**src/rtl/stereo_matrix_decoder.sv**
```systemverilog
// Inverse stereo matrix: undoes the sum/difference gains with two lockstep
// restoring dividers, then rebuilds saturated left/right samples.
module stereo_matrix_decoder #(
  parameter int DW = 18,
  parameter int KW = 4
) (
  input  logic                 clock,
  input  logic                 reset,
  input  logic signed [DW-1:0] LpR_in,
  input  logic signed [DW-1:0] LmR_in,
  input  logic        [KW-1:0] Ks,
  input  logic        [KW-1:0] Kd,
  input  logic                 valid_in,
  output logic                 busy,
  output logic signed [DW-1:0] LEFT_out,
  output logic signed [DW-1:0] RIGHT_out,
  output logic                 out_valid,
  output logic                 overrun
);

  localparam int NW = DW + 4;
  localparam int MW = DW + 3;
  localparam int RW = KW + 1;
  localparam int SW = DW + 5;
  localparam int CW = $clog2(MW + 1);

  typedef enum logic [2:0] {S_IDLE, S_LOAD, S_DIV, S_SIGN, S_COMB} state_t;

  state_t                r_state;
  logic signed [DW-1:0]  r_lpr, r_lmr;
  logic        [KW-1:0]  r_ks, r_kd;
  logic                  r_neg_s, r_neg_d;
  logic        [MW-1:0]  r_q_s, r_q_d;
  logic        [RW-1:0]  r_rem_s, r_rem_d;
  logic        [CW-1:0]  r_cnt;
  logic signed [NW-1:0]  r_s, r_d;

  logic signed [NW-1:0]  w_num_s, w_num_d;
  logic        [MW-1:0]  w_mag_s, w_mag_d;
  logic        [MW-1:0]  w_q_s_n, w_q_d_n;
  logic        [RW-1:0]  w_rem_s_n, w_rem_d_n;
  logic signed [SW-1:0]  w_sum, w_diff;

  // One restoring step: shift the next numerator bit into the remainder and
  // subtract the divisor when it fits; the quotient bit enters from the right.
  function automatic logic [RW+MW-1:0] div_step(input logic [MW-1:0] q,
                                                 input logic [RW-1:0] rem,
                                                 input logic [KW-1:0] k);
    logic [RW-1:0] sh;
    logic [MW-1:0] nq;
    sh = {rem[RW-2:0], q[MW-1]};
    nq = {q[MW-2:0], 1'b0};
    if (sh >= {1'b0, k}) begin
      sh    = sh - {1'b0, k};
      nq[0] = 1'b1;
    end
    return {sh, nq};
  endfunction

  function automatic logic signed [DW-1:0] sat(input logic signed [SW-1:0] v);
    if (v[SW-1:DW-1] == '0 || v[SW-1:DW-1] == '1)
      return v[DW-1:0];
    else if (v[SW-1])
      return {1'b1, {(DW-1){1'b0}}};
    else
      return {1'b0, {(DW-1){1'b1}}};
  endfunction

  assign w_num_s = {r_lpr[DW-1], r_lpr, 3'b000};
  assign w_num_d = {r_lmr[DW-1], r_lmr, 3'b000};
  assign w_mag_s = MW'(r_lpr[DW-1] ? -w_num_s : w_num_s);
  assign w_mag_d = MW'(r_lmr[DW-1] ? -w_num_d : w_num_d);

  assign {w_rem_s_n, w_q_s_n} = div_step(r_q_s, r_rem_s, r_ks);
  assign {w_rem_d_n, w_q_d_n} = div_step(r_q_d, r_rem_d, r_kd);

  assign w_sum  = r_s + r_d;
  assign w_diff = r_s - r_d;

  assign busy = (r_state != S_IDLE);

  always_ff @(posedge clock) begin
    if (!reset) begin
      r_state   <= S_IDLE;
      r_lpr     <= '0;
      r_lmr     <= '0;
      r_ks      <= '0;
      r_kd      <= '0;
      r_neg_s   <= 1'b0;
      r_neg_d   <= 1'b0;
      r_q_s     <= '0;
      r_q_d     <= '0;
      r_rem_s   <= '0;
      r_rem_d   <= '0;
      r_cnt     <= '0;
      r_s       <= '0;
      r_d       <= '0;
      LEFT_out  <= '0;
      RIGHT_out <= '0;
      out_valid <= 1'b0;
      overrun   <= 1'b0;
    end else begin
      out_valid <= 1'b0;
      overrun   <= valid_in && (r_state != S_IDLE);
      case (r_state)
        S_IDLE: begin
          if (valid_in) begin
            r_lpr   <= LpR_in;
            r_lmr   <= LmR_in;
            r_ks    <= Ks;
            r_kd    <= Kd;
            r_state <= S_LOAD;
          end
        end
        S_LOAD: begin
          // A zero gain code leaves a zero quotient so that term drops out.
          r_neg_s <= r_lpr[DW-1];
          r_neg_d <= r_lmr[DW-1];
          r_q_s   <= (r_ks == '0) ? '0 : w_mag_s;
          r_q_d   <= (r_kd == '0) ? '0 : w_mag_d;
          r_rem_s <= '0;
          r_rem_d <= '0;
          r_cnt   <= CW'(MW);
          r_state <= S_DIV;
        end
        S_DIV: begin
          if (r_ks != '0) begin
            r_q_s   <= w_q_s_n;
            r_rem_s <= w_rem_s_n;
          end
          if (r_kd != '0) begin
            r_q_d   <= w_q_d_n;
            r_rem_d <= w_rem_d_n;
          end
          r_cnt <= r_cnt - CW'(1);
          if (r_cnt == CW'(1))
            r_state <= S_SIGN;
        end
        S_SIGN: begin
          r_s     <= r_neg_s ? -$signed({1'b0, r_q_s}) : $signed({1'b0, r_q_s});
          r_d     <= r_neg_d ? -$signed({1'b0, r_q_d}) : $signed({1'b0, r_q_d});
          r_state <= S_COMB;
        end
        S_COMB: begin
          LEFT_out  <= sat(w_sum >>> 1);
          RIGHT_out <= sat(w_diff >>> 1);
          out_valid <= 1'b1;
          r_state   <= S_IDLE;
        end
        default: r_state <= S_IDLE;
      endcase
    end
  end

endmodule

```
**config.mk**
```make
export PLATFORM = ihp-sg13g2
export DESIGN_NAME = stereo_matrix_decoder
export DESIGN_NICKNAME = d
export VERILOG_FILES = /design/src/rtl/stereo_matrix_decoder.sv
export SDC_FILE = /design/constraint.sdc
export NUM_CORES = 1
export LEC_CHECK = 0
export ABC_AREA = 1
export ABC_CLOCK_PERIOD_IN_PS = 2950
export BUFFER_PORTS_ARGS = -buffer_cell sg13g2_buf_2
export CAP_MARGIN = 10
export CELL_PAD_IN_SITES_DETAIL_PLACEMENT = 0
export CELL_PAD_IN_SITES_GLOBAL_PLACEMENT = 1
export CORE_AREA = 22 22 229 232
export DETAILED_ROUTE_END_ITERATION = 7
export DIE_AREA = 0 0 251 254
export HOLD_SLACK_MARGIN = 0.06
export MAX_ROUTING_LAYER = Metal4
export PLACE_DENSITY = 0.84
export SKIP_CTS_REPAIR_TIMING = 1
export SLEW_MARGIN = 30
export SYNTH_ARGS = -nofsm -noshare
export SYNTH_HDL_FRONTEND = slang
export SYNTH_SLANG_ARGS = --single-unit
```
**constraint.sdc**
```tcl
create_clock -name clock -period 2.95 [get_ports clock]
set_input_delay 0.295 -clock clock [delete_from_list [all_inputs] [get_ports clock]]
set_output_delay 0.295 -clock clock [all_outputs]
set_load 0.005 [all_outputs]
```
---- Word-level counts from Yosys, hierarchy flattened ----
Index checks and enable logic that the tools add are counted.
operators by class
  $add $sub $neg .......................... 9
  multiply operators ...................... 0
  div/mod/pow operators ................... 0
  $lt $le $gt $ge ......................... 2
  eq/ne operators ......................... 11
  shift-type cells ........................ 0
  mux-type cells .......................... 27
  bitwise operators ....................... 0
  reductions and logical operators ........ 16
operator list
  operator               count
  $mux W21               6
  $pmux W21 S2           2
  $mux W18               4
  $mux W22               2
  $neg A21 Y22           2
  $neg A21 Y21           2
  $add A22 B22 Y23       1
  $sub A22 B22 Y23       1
  $mux W4                4
  $pmux W4 S2            2
  $eq A6 B6 Y1 const B   2
  $logic_not A6 Y1       2
  $pmux W3 S4            1
  $ge A5 B4 Y1           2
  $pmux W5 S2            1
  $logic_not A4 Y1       2
  $ne A2 B2 Y1 const B   4
  $reduce_and A2 Y1      4
  $reduce_bool A4 Y1     2
  $sub A4 B4 Y4          2
  $eq A3 B2 Y1 const B   2
  $mux W3                2
  $eq A5 B1 Y1 const B   1
  $sub A5 B1 Y5 const B  1
  other kinds (8)        11
storage, ports and cells
  bits in registers ....................... 186
  latch bits .............................. 0
  memory bits (writable) .................. 0
  memory bits (read-only) ................. 0
  input bits .............................. 47
  output and inout bits ................... 39
  logic and storage cells ................. 83
  memories kept ........................... 0

---- Depth between registers and ports, before layout ----
Gate-level depths: netlist of the first run.
  depth in word-level cells ............... 4
  mapped depth ............................ 39
  gate-level depth less buffers ........... 37

---- Least setup slack after synthesis of the first run ----
No wires, ideal clock.
  path kind ............................... register to register
  start point ............................. register r_d[2]
  end point ............................... register LEFT_out[16]
  library setup time ...................... 0.124 ns
  data arrival time ....................... 2.331 ns
  setup slack ............................. 0.495 ns
  cell stages (with the launch flop) ...... 36
  buffers on the path ..................... 2
  clock period less this slack ............ 2.455 ns
  path through ............................ dfrbpq_1 -> xor2_1 -> nand2_1 -> nand2_2 -> nand2_1 -> nand2_2 -> nand2_1 -> nand2_2 -> nand2_1 -> nand2_2 -> nand2_1 -> nand2_2 -> nand2_1 -> nand2_2 -> nand2_1 -> nand2_2 -> nand2_1 -> nand2_2 -> nand2_1 -> nand2_2 -> nand2_1 -> nand2_2 -> nand2_1 -> nand2_2 -> nand2_1 -> nand2_1 -> nand2_1 -> nand2_1 -> xnor2_1 -> nand2_1 -> nor2_2 -> nand2b_1 -> buf_2 -> buf_8 -> nand3_1 -> a21oi_1
between the ends
  cells in the longest elaborated chain, start to end .. 4
ends and longest elaborated chain
  what                                                     line  source
  from (decl)                                              36    logic signed [NW-1:0] r_s, r_d;
  from (signal assigned)                                   141   r_d <= r_neg_d ? -$signed({1'b0, r_q_d}) : $signed({1'b0, r_q_d});
  $add A22 B22 Y23 (*)                                     77    assign w_sum = r_s + r_d;
  $eq A6 B6 Y1 / $logic_not A6 Y1 (equally long branches)  61    if (v[SW-1:DW-1] == '0 || v[SW-1:DW-1] == '1)
  $logic_or A1 B1 Y1                                       61
  $mux W18 (*)                                             61
  to (signal assigned)                                     145   LEFT_out <= sat(w_sum >>> 1);
  to (decl)                                                15    output logic signed [DW-1:0] LEFT_out,
Every way passes the cells marked *; elsewhere a longest branch is shown, timed or not.
A chain may end at the register's enable or synchronous reset.

---- Worst setup path in the final report of the first run ----
  start point ............................. register r_s[1]
  end point ............................... register LEFT_out[2]
between the ends
  cells in the longest elaborated chain, start to end .. 4
ends and longest elaborated chain
  what                                                     line  source
  from (decl)                                              36
  from (signal assigned)                                   140   r_s <= r_neg_s ? -$signed({1'b0, r_q_s}) : $signed({1'b0, r_q_s});
  $add A22 B22 Y23 (*)                                     77
  $eq A6 B6 Y1 / $logic_not A6 Y1 (equally long branches)  61
  $logic_or A1 B1 Y1                                       61
  $mux W18 (*)                                             61
Marked as above.

==> reports/metrics.yaml, run 1 <==
status:
  status: "complete, but fails checks"
  violations: "fanout limit"
grt:
  track_usage_pct: 11.04
  gr-total-overflow: 0
  grt_max_degree: 17
  antenna_found_initial: 0
  first_global_vias: 10060
  grt_pass1_wl_microns: 60880
power_and_ir_drop:
  p_total_mw: 8.140
  vdd_drop_max_uv: 8999
  pwr_density_cell_nw_per_um2: 332.9
  p_leak_nw: 1270
die:
  core_area_sq_um: 43010
  taps: 0
  start_util_pct: 47.23
  fp.dieW_microns: 251
  fp.dieH_microns: 254
  fp-row-count: 55
  die_area_sq_um: 63750
  ios: 86
logic_synthesis:
  synth_seq_area_share_pct: 44.86
  synth_warnings: 1
  syn_area_sq_um: 20310
  ys_ff_latch: 186
  netlist_instances: 1438
  avgSynthCellArea_sq_um: 14.13
  synthTopCellsByArea: "dfrbpq_1, a21oi_1, o21ai_1"
  yosysUniqueCellTypes: 30
  synth_top_area_share_pct: 44.86
  synth_top_cell_by_area: "dfrbpq_1"
layout:
  layout.nets: 1855
  drive_gt1_share_pct: 13.80
  n_antenna_cell: 0
  syn_to_final_growth_pct: 20.36
  fin_area_sq_um: 24450
  final_util_pct: 56.84
worst_setup_path:
  critPathRequiredTime_ps: 3190
  crit_type: "reg -> reg"
  arrival_ps: 3010
  crit_path_end_kind: "flop"
  path_common_cell: "nand2_1"
  cp_slowest_cell: "dfrbpq_2"
  worstSetupStartpointType: "flop"
  worstPathMaxFanout: 8
  reg2reg_slack_ps: 180
  slowest_delay_ps: 200
place:
  dpl-instance-area_sq_um: 22440
  finalWeightedCongestion: 0.6258
  hpwlAfterDp_microns: 30280
  dp_slack_ps: 80.99
  port-buffer-count: 85
timing:
  setup_violations: 0
  fin_ws_ps: 179.7
  hold_violations: 0
  tightest_slew_ps: 531.5
  fin_crit_sh_pct: 93.91
  drv_fanout: 1
  hold_ws_ps: 121.4
  fmax_mhz: 361.0
  slew_headroom_pct: 78.80
  rsz0062_at_grt: "true"
  drv_slew: 0
  fin_worst_skew_ps: 11.55
  period_minus_slack_ps: 2770
route:
  ant_nets: 0
  drtIter0Drc: 439
  first_pass_iters: 4
  vias_per_cell: 5.473
  route.detailed.drc: 0
  via_count: 9917
  routed_wirelength_microns: 38450
  wire_per_inst_microns: 21.22
worst_hold_path:
  hold_path_class: "in -> reg"
cts:
  cts_num_sinks: 186
  cts-htree-levels: 5
  cts-buffers-inserted: 49
  clk_pin_slew_ps: 30
  cts_tree: "built"
  clock_path_buffers: 3
  cts-root-buf: "buf_8"
  worstSkewPairLatency_ps: 380
run:
  maxCapViolations: 0
## through the flow
stage / cells / TNS [ps]
global placement: 1728 / 0
CTS: 1783 / 0
floorplan: 1623 / 0
detailed placement: 1728 / 0
global route: 1812 / -2155
finish: 1812 / 0
## cells in the mapped netlist
cell type	instances
buf_4	5
xnor2_1	70
dfrbpq_1	186
nor3_1	19
nor4_1	3
nand2_2	43
buf_1	69
inv_4	1
nor2b_1	30
dlygate4sd2_1	1
o21ai_1	152
xor2_1	17
buf_8	6
nand2_1	114
nand2b_1	29
inv_2	2
nor2_2	7
nand4_1	4
tiehi	1
buf_2	2
and3_1	1
inv_1	173
nor2b_2	21
a21oi_1	224
nand3_1	91
a21o_1	4
a22oi_1	42
a221oi_1	7
nand3b_1	20
nor2_1	94
## report_power, final
part           switching [mW]  internal [mW]  total, mW
clock network           0.792           1.62       2.41
registers               0.138           3.73       3.87
logic                    1.11          0.756       1.86
total                    2.04           6.10       8.14
## worst max-delay path: cells and delay by family, from the launching register on
| kind | cells | cell delay [ps] |
|---|---|---|
| AND/OR/NAND/NOR | 32 | 1950 |
| XOR/XNOR | 1 | 110 |
| buffers and inverters | 2 | 200 |
| AO/OA/AOI/OAI | 2 | 160 |
| flip-flops | 1 | 200 |
## kinds of logic (layout without fill, tap and decap cells)
logic type | Yosys count | count (layout) | share of synthesized area, %
buffers and inverters | 259 | 448 | 8.441
xor gates and xnor gates | 87 | 87 | 6.217
DFF | 186 | 186 | 44.86
AOI/OAI and AO/OA | 429 | 429 | 19.79
and+or+nand+nor | 476 | 476 | 20.66
other | 1 | 186 | 0.03573
## state kept, by name, indices dropped and copies added, names as in the netlist, 3 cells and up
register,cells
r_rem_s,4
LEFT_out,18
r_ks,4
r_d,22
RIGHT_out,18
r_kd,4
r_q_s,21
r_lmr,18
r_state,3
r_s,22
r_rem_d,4
r_q_d,21
r_lpr,18
r_cnt,5
## placed cells by master, fill, tap and decap left out, types with 18 or more instances in the layout
| master | Yosys | routed |
|---|---|---|
| nand2b_1 | 29 | 27 |
| nand3b_1 | 20 | 20 |
| buf_8 | 6 | 40 |
| inv_1 | 173 | 178 |
| nand2_1 | 114 | 105 |
| nor2b_2 | 21 | 27 |
| o21ai_1 | 152 | 152 |
| nor2b_1 | 30 | 24 |
| buf_1 | 69 | 119 |
| nor2_1 | 94 | 91 |
| nand3_1 | 91 | 91 |
| xnor2_1 | 70 | 70 |
| buf_2 | 2 | 88 |
| a22oi_1 | 42 | 42 |
| a21oi_1 | 224 | 223 |
| nor3_1 | 19 | 18 |
| dfrbpq_1 | 186 | 180 |
| tiehi | 1 | 186 |
| nand2_2 | 43 | 52 |
## layout make-up
class | count | area, sq um
Timing Repair Buffer | 217 | 1901
Inverter | 176 | 968.9
Sequential cell | 186 | 9123
Tie cell | 186 | 1350
Clock buffer | 49 | 1504
Clock inverter | 6 | 32.66
Fill cell | 2441 | 18560
Multi-Input combinational cell | 992 | 9569
## routing by layer
metal	vias to the layer above	wire length (microns)	GRT usage [%]
Metal1	5475	-	-
Metal2	4319	20260	19.29
Metal3	123	17490	13.27
Metal4	0	708	0
Metal5	-	0	-
## final timing paths
check,start,cells after the start,to
worst max-delay path,r_s[1]$_SDFFE_PN0P_,37,LEFT_out[2]$_SDFFE_PN0P_
worst min-delay path,valid_in,3,overrun$_SDFF_PN0_
worst max register to register,r_s[1]$_SDFFE_PN0P_,37,LEFT_out[2]$_SDFFE_PN0P_
worst min register to register,r_rem_d[3]$_SDFFE_PN0P_,2,r_rem_d[3]$_SDFFE_PN0P_
(Power assumes the default switching activity.)
==> run 2, diff against run 1 <==
--- a/config.mk
+++ b/config.mk
@@ -7,7 +7,7 @@
 export LEC_CHECK = 0
 export ABC_AREA = 1
 export ABC_CLOCK_PERIOD_IN_PS = 2950
-export BUFFER_PORTS_ARGS = -buffer_cell sg13g2_buf_2
+export BUFFER_PORTS_ARGS = -buffer_cell sg13g2_buf_4
 export CAP_MARGIN = 10
 export CELL_PAD_IN_SITES_DETAIL_PLACEMENT = 0
 export CELL_PAD_IN_SITES_GLOBAL_PLACEMENT = 1
==> run 2 against run 1 <==
Effect of this change: the run still ends with fanout limit unresolved; combinational power barely moved; largest cell class unchanged; sequential share of layout area fell by 0.63 points; clock power barely moved; critical path depth fell by 6; sequential power barely moved; worst hold slack got worse by 0.66 ps.
==> reports/metrics.yaml, run 2 (synthesis results as in run 1) <==
status:
  status: "complete, but fails checks"
  violations: "fanout limit"
grt:
  grt_pass1_wl_microns: 59930  # -1.6%
  grt_max_degree: 17  # unchanged
  antenna_found_initial: 0  # unchanged
  metal4_usage_pct: 0  # unchanged
  grt_use_metal3_pct: 13.28  # about the same
  use_metal2_pct: 18.58  # -0.71 points
  gr-total-overflow: 0  # unchanged
  busiest_layer: "Metal2"
  track_usage_pct: 10.83  # -0.21 points
  first_global_vias: 10140  # +0.79%
timing:
  hold_violations: 0  # unchanged
  setup_violations: 0  # unchanged
  fin_ws_ps: 184.7  # +4.944 ps
  rsz0062_at_grt: "true"
  slew_headroom_pct: 66.64  # -12 points
  period_minus_slack_ps: 2765  # -4.944 ps
  fin_crit_sh_pct: 93.74  # -0.17 points
  fin_worst_skew_ps: 16.45  # +4.902 ps
  fmax_mhz: 361.6  # +0.18%
  drv_fanout: 1  # unchanged
  tightest_slew_ps: 836.6  # +305.1 ps
  drv_slew: 0  # unchanged
  fin_setup_tns_ps: 0  # unchanged
cts:
  cts_num_sinks: 186  # unchanged
  clock_path_buffers: 3  # unchanged
  cts-htree-levels: 5  # unchanged
  worstSkewPairLatency_ps: 380  # about the same
  clk_pin_slew_ps: 30  # about the same
  cts-root-buf: "buf_8"
  cts-buffers-inserted: 49  # unchanged
  cts_tree: "built"
die:
  ios: 86  # unchanged
  taps: 0  # unchanged
  fp-row-count: 55  # unchanged
  core_area_sq_um: 43010  # unchanged
  die_area_sq_um: 63750  # unchanged
  fp.dieH_microns: 254  # unchanged
  fp.dieW_microns: 251  # unchanged
  start_util_pct: 47.23  # unchanged
worst_setup_path:
  cp_top_family: "simple AND/OR/NAND/NOR gates"
  critPathRequiredTime_ps: 3210  # +20 ps
  worstSetupStartpointType: "flop"
  crit_type: "reg -> reg"
  arrival_ps: 3020  # about the same
  crit_path_end_kind: "flop"
  cp_slowest_cell: "dfrbpq_2"
  path_common_cell: "nand2_2"
  worstPathMaxFanout: 8  # unchanged
  slowest_delay_ps: 210  # about the same
  worst-path-buf-inv: 1  # -1
route:
  dr_wl_metal3_microns: 17490  # about the same
  route.detailed.drc: 0  # unchanged
  metal2Wirelength_microns: 19430  # -4.1%
  drtIter0Drc: 372  # -15%
  routed_wirelength_microns: 37870  # -1.5%
  vias_per_cell: 5.494  # +0.39%
  metal4WireLength_microns: 946  # +34%
  first_pass_iters: 4  # unchanged
  wire_per_inst_microns: 20.84  # -1.8%
  ant_nets: 0  # unchanged
  via_count: 9983  # +0.67%
layout:
  layout_commonest_cell: "a21oi_1"
  n_antenna_cell: 0  # unchanged
  layout.nets: 1860  # +0.27%
  final_util_pct: 57.82  # +0.98 points
  final_cell_mix: "a21oi_1, tiehi, dfrbpq_1"
  syn_to_final_growth_pct: 22.43
  fillerInstances: 2463  # +0.90%
  drive_gt1_share_pct: 13.15  # -0.64 points
  largestRegisters: "r_d x22, r_s x22"
place:
  hpwlAfterDp_microns: 30170  # -0.39%
  port-buffer-count: 85  # unchanged
  dp_slack_ps: 8.194  # -72.79 ps
  finalWeightedCongestion: 0.6239  # -0.30%
power_and_ir_drop:
  vdd_drop_max_uv: 15460  # +72%
  p_leak_nw: 1248  # -1.8%
  pwr_density_cell_nw_per_um2: 326.0  # -2.1%
run:
  maxCapViolations: 0  # unchanged
worst_hold_path:
  hold_path_class: "in -> reg"
==> run 2: changes by cell type in the layout (fill, tap and decap cells not counted), moves of 2 or more <==
cell | previous run | this run
buf_1 | 119 | 125
buf_8 | 40 | 37
dlygate4sd3_1 | 0 | 4
nand2b_1 | 27 | 29
buf_4 | 2 | 87
buf_2 | 88 | 2
nand2b_2 | 2 | 0
==> run 2: path summary, 6_finish.rpt <==
check | startpoint | endpoint | slack, ps | cells after the start
hold reg to reg | r_rem_d[3]$_SDFFE_PN0P_ | r_rem_d[3]$_SDFFE_PN0P_ | 300 | 2
hold / removal | LpR_in[13] | r_lpr[13]$_SDFFE_PN0P_ | 120 | 3
setup reg to reg | r_s[1]$_SDFFE_PN0P_ | RIGHT_out[9]$_SDFFE_PN0P_ | 180 | 31
setup / recovery | r_s[1]$_SDFFE_PN0P_ | RIGHT_out[9]$_SDFFE_PN0P_ | 180 | 31
==> run 2: metal layers <==
| layer | vias up | share of wire [%] |
|---|---|---|
| Metal1 | 5488 | - |
| Metal2 | 4363 | 51 |
| Metal3 | 132 | 46 |
| Metal4 | 0 | 2.5 |
| Metal5 | - | 0 |
==> run 2: layout make-up <==
class,instances,area [sq um],share of cell area (%)
flip-flops and latches,186,9123,36.68
repair buffers,222,2348,9.440
multi-input cells,992,9546,38.38
clock buffers,49,1504,6.048
clock inverters,6,32.66,0.1313
tie cells,186,1350,5.428
inverters,176,967.1,3.889
==> run 2: report_power, final <==
group,internal (mW),switching (mW)
clock,1.62,0.792
sequential,3.73,0.136
combinational,0.748,1.08
total,6.09,2.01
==> run 2: per-stage QoR <==
step	area, sq um	hold WS [ps]	power, mW	cells
after global placement	22880	296.6	5.558	1726
after global routing	24870	61.31	8.488	1817
after floorplan	21660	281.1	5.209	1623
after CTS	24420	80.23	8.004	1781
after detailed placement	22880	301.1	5.586	1726
final	24870	120.8	8.107	1817
==> run 2: worst register-to-register path, delay by kind of cell, from the launching register on <==
| family | cells | stage delay (ps) |
|---|---|---|
| simple gates | 28 | 2040 |
| flops | 1 | 210 |
| xor+xnor | 2 | 270 |
| buf+inv | 1 | 160 |
==> run 3, diff against run 2 <==
--- a/config.mk
+++ b/config.mk
@@ -7,13 +7,13 @@
 export LEC_CHECK = 0
 export ABC_AREA = 1
 export ABC_CLOCK_PERIOD_IN_PS = 2950
-export BUFFER_PORTS_ARGS = -buffer_cell sg13g2_buf_4
 export CAP_MARGIN = 10
 export CELL_PAD_IN_SITES_DETAIL_PLACEMENT = 0
 export CELL_PAD_IN_SITES_GLOBAL_PLACEMENT = 1
-export CORE_AREA = 22 22 229 232
+export CORE_AREA = 22 22 225 228
 export DETAILED_ROUTE_END_ITERATION = 7
-export DIE_AREA = 0 0 251 254
+export DIE_AREA = 0 0 247 250
+export DONT_BUFFER_PORTS = 1
 export HOLD_SLACK_MARGIN = 0.06
 export MAX_ROUTING_LAYER = Metal4
 export PLACE_DENSITY = 0.84
==> run 3 against run 2 <==
Effect of this change: the run still ends with fanout limit unresolved; sequential share of layout area up 1.4 points; total power down 0.29%; worst setup slack better by 42 ps; worst hold slack worse by 80 ps; via count down 3.0%; sequential power about the same; final area down 3.6%; fmax up 1.6%; clock skew down 11 ps; final cell count down 4.1%; die area down 3.1%; critical path depth up 4; critical endpoint is now LEFT_out[0]$_SDFFE_PN0P_.
==> reports/metrics.yaml, run 3 (synthesis results as in run 1) <==
status:
  status: "complete, but fails checks"
  violations: "fanout limit"
die:
  fp.dieW_microns: 247  # -1.6%
  ios: 86  # unchanged
  fp.dieH_microns: 250  # -1.6%
  fp-row-count: 54  # -1.8%
  die_area_sq_um: 61750  # -3.1%
  start_util_pct: 49.13  # +1.9 points
  taps: 0  # unchanged
  core_area_sq_um: 41350  # -3.9%
layout:
  drive_gt1_share_pct: 8.778  # -4.4 points
  fillerInstances: 2293  # -6.9%
  final_cell_mix: "a21oi_1, tiehi, dfrbpq_1"
  fin_area_sq_um: 23970  # -3.6%
  n_antenna_cell: 0  # unchanged
  layout_commonest_cell: "a21oi_1"
  largestRegisters: "r_d x22, r_s x22"
  layout.nets: 1786  # -4.0%
  syn_to_final_growth_pct: 18.00
cts:
  worstSkewPairLatency_ps: 370  # about the same
  cts_tree: "built"
  cts-htree-levels: 5  # unchanged
  cts-root-buf: "buf_8"
  cts_num_sinks: 186  # unchanged
  clock_path_buffers: 3  # unchanged
  cts-buffers-inserted: 49  # unchanged
  clk_pin_slew_ps: 30  # about the same
timing:
  fin_ws_ps: 226.9  # +42.27 ps
  drv_slew: 0  # unchanged
  rsz0062_at_grt: "true"
  tightest_slew_ps: 578.2  # -258.4 ps
  drv_fanout: 1  # unchanged
  fin_worst_skew_ps: 5.801  # -10.65 ps
  hold_ws_ps: 40.74  # -80.02 ps
  period_minus_slack_ps: 2723  # -42.27 ps
  slew_headroom_pct: 76.94  # +10 points
  fmax_mhz: 367.2  # +1.6%
  setup_violations: 0  # unchanged
  hold_violations: 0  # unchanged
  fin_crit_sh_pct: 92.31  # -1.4 points
grt:
  busiest_layer: "Metal2"
  gr-total-overflow: 0  # unchanged
  grt_pass1_wl_microns: 58770  # -1.9%
  antenna_found_initial: 0  # unchanged
  grt_max_degree: 112  # +95
  track_usage_pct: 11.03  # +0.20 points
  use_metal2_pct: 19.19  # +0.61 points
  metal4_usage_pct: 0  # unchanged
  first_global_vias: 9762  # -3.7%
  grt_use_metal3_pct: 13.24  # -0.041 points
route:
  vias_per_cell: 5.553  # +1.1%
  first_pass_iters: 4  # unchanged
  wire_per_inst_microns: 21.33  # +2.4%
  drtIter0Drc: 377  # +1.3%
  route.detailed.drc: 0  # unchanged
  via_count: 9679  # -3.0%
  routed_wirelength_microns: 37180  # -1.8%
  ant_nets: 0  # unchanged
run:
  maxCapViolations: 0  # unchanged
worst_setup_path:
  crit_type: "reg -> reg"
  crit_path_end_kind: "flop"
  critPathRequiredTime_ps: 3190  # -20 ps
  slowest_delay_ps: 200  # about the same
  worstPathMaxFanout: 8  # unchanged
  arrival_ps: 2960  # -60 ps
  worstSetupStartpointType: "flop"
  cp_slowest_cell: "dfrbpq_1"
  path_common_cell: "nand2_2"
power_and_ir_drop:
  pwr_density_cell_nw_per_um2: 337.2  # +3.5%
  vdd_drop_max_uv: 11860  # -23%
  p_leak_nw: 1205  # -3.4%
place:
  hpwlAfterDp_microns: 28470  # -5.6%
  finalWeightedCongestion: 0.6454  # +3.4%
  dp_slack_ps: -41.26  # -49.45 ps
  dpl-instance-area_sq_um: 21540  # -5.9%
  port-buffer-count: 0  # -100%
worst_hold_path:
  hold_path_class: "in -> reg"
run 3: cell types whose count changed in the layout (fill, tap and decap cells not counted), sizes merged:
| cell | before | now |
|---|---|---|
| dlygate4sd3 | 4 | 32 |
| buf | 267 | 165 |
run 3: worst max-delay path, delay by kind of cell (launching register included):
| family | cells | cell delay, ps |
|---|---|---|
| AND/OR/NAND/NOR | 32 | 2050 |
| AO/OA/AOI/OAI | 2 | 220 |
| buffers and inverters | 1 | 130 |
| flip-flops | 1 | 200 |
run 3: layout make-up:
class                      instances  area, sq um  area share [%]
clock buffer                      49         1504           6.275
sequential                       186         9123           38.06
multi-input combinational        992         9529           39.75
inverter                         176        968.9           4.042
timing repair buffer             148         1462           6.101
tie                              186         1350           5.632
clock inverter                     6        32.66          0.1363
run 3: worst paths after layout:
path	start	to	slack (ps)	cells past startpoint
max	r_s[0]$_SDFFE_PN0P_	LEFT_out[0]$_SDFFE_PN0P_	230	35
min	reset	LEFT_out[15]$_SDFFE_PN0P_	40	2
max reg2reg	r_s[0]$_SDFFE_PN0P_	LEFT_out[0]$_SDFFE_PN0P_	230	35
min reg2reg	r_rem_d[3]$_SDFFE_PN0P_	r_rem_d[3]$_SDFFE_PN0P_	310	2
run 3: report_power, final:
part / total, mW / switching, mW / internal [mW]
combinational: 1.80 / 1.05 / 0.741
sequential: 3.87 / 0.140 / 3.73
clock: 2.42 / 0.802 / 1.61
run 3: layer usage:
metal | vias up | share of wire (%) | wire length [microns]
Metal5 | - | 0 | 0
Metal4 | 0 | 1.8 | 670
Metal3 | 103 | 46 | 16950
Metal2 | 4225 | 53 | 19560
Metal1 | 5351 | - | -
run 3: stage by stage:
step	power, mW	utilization [%]	std cells	TNS, ps
after global routing	8.469	57.97	1743	-296.9
after floorplan	5.209	-	1623	0
after CTS	7.943	55.80	1680	-109.9
after global placement	5.486	52.08	1625	-31.69
final	8.084	57.97	1743	0
after detailed placement	5.511	52.08	1625	-41.26
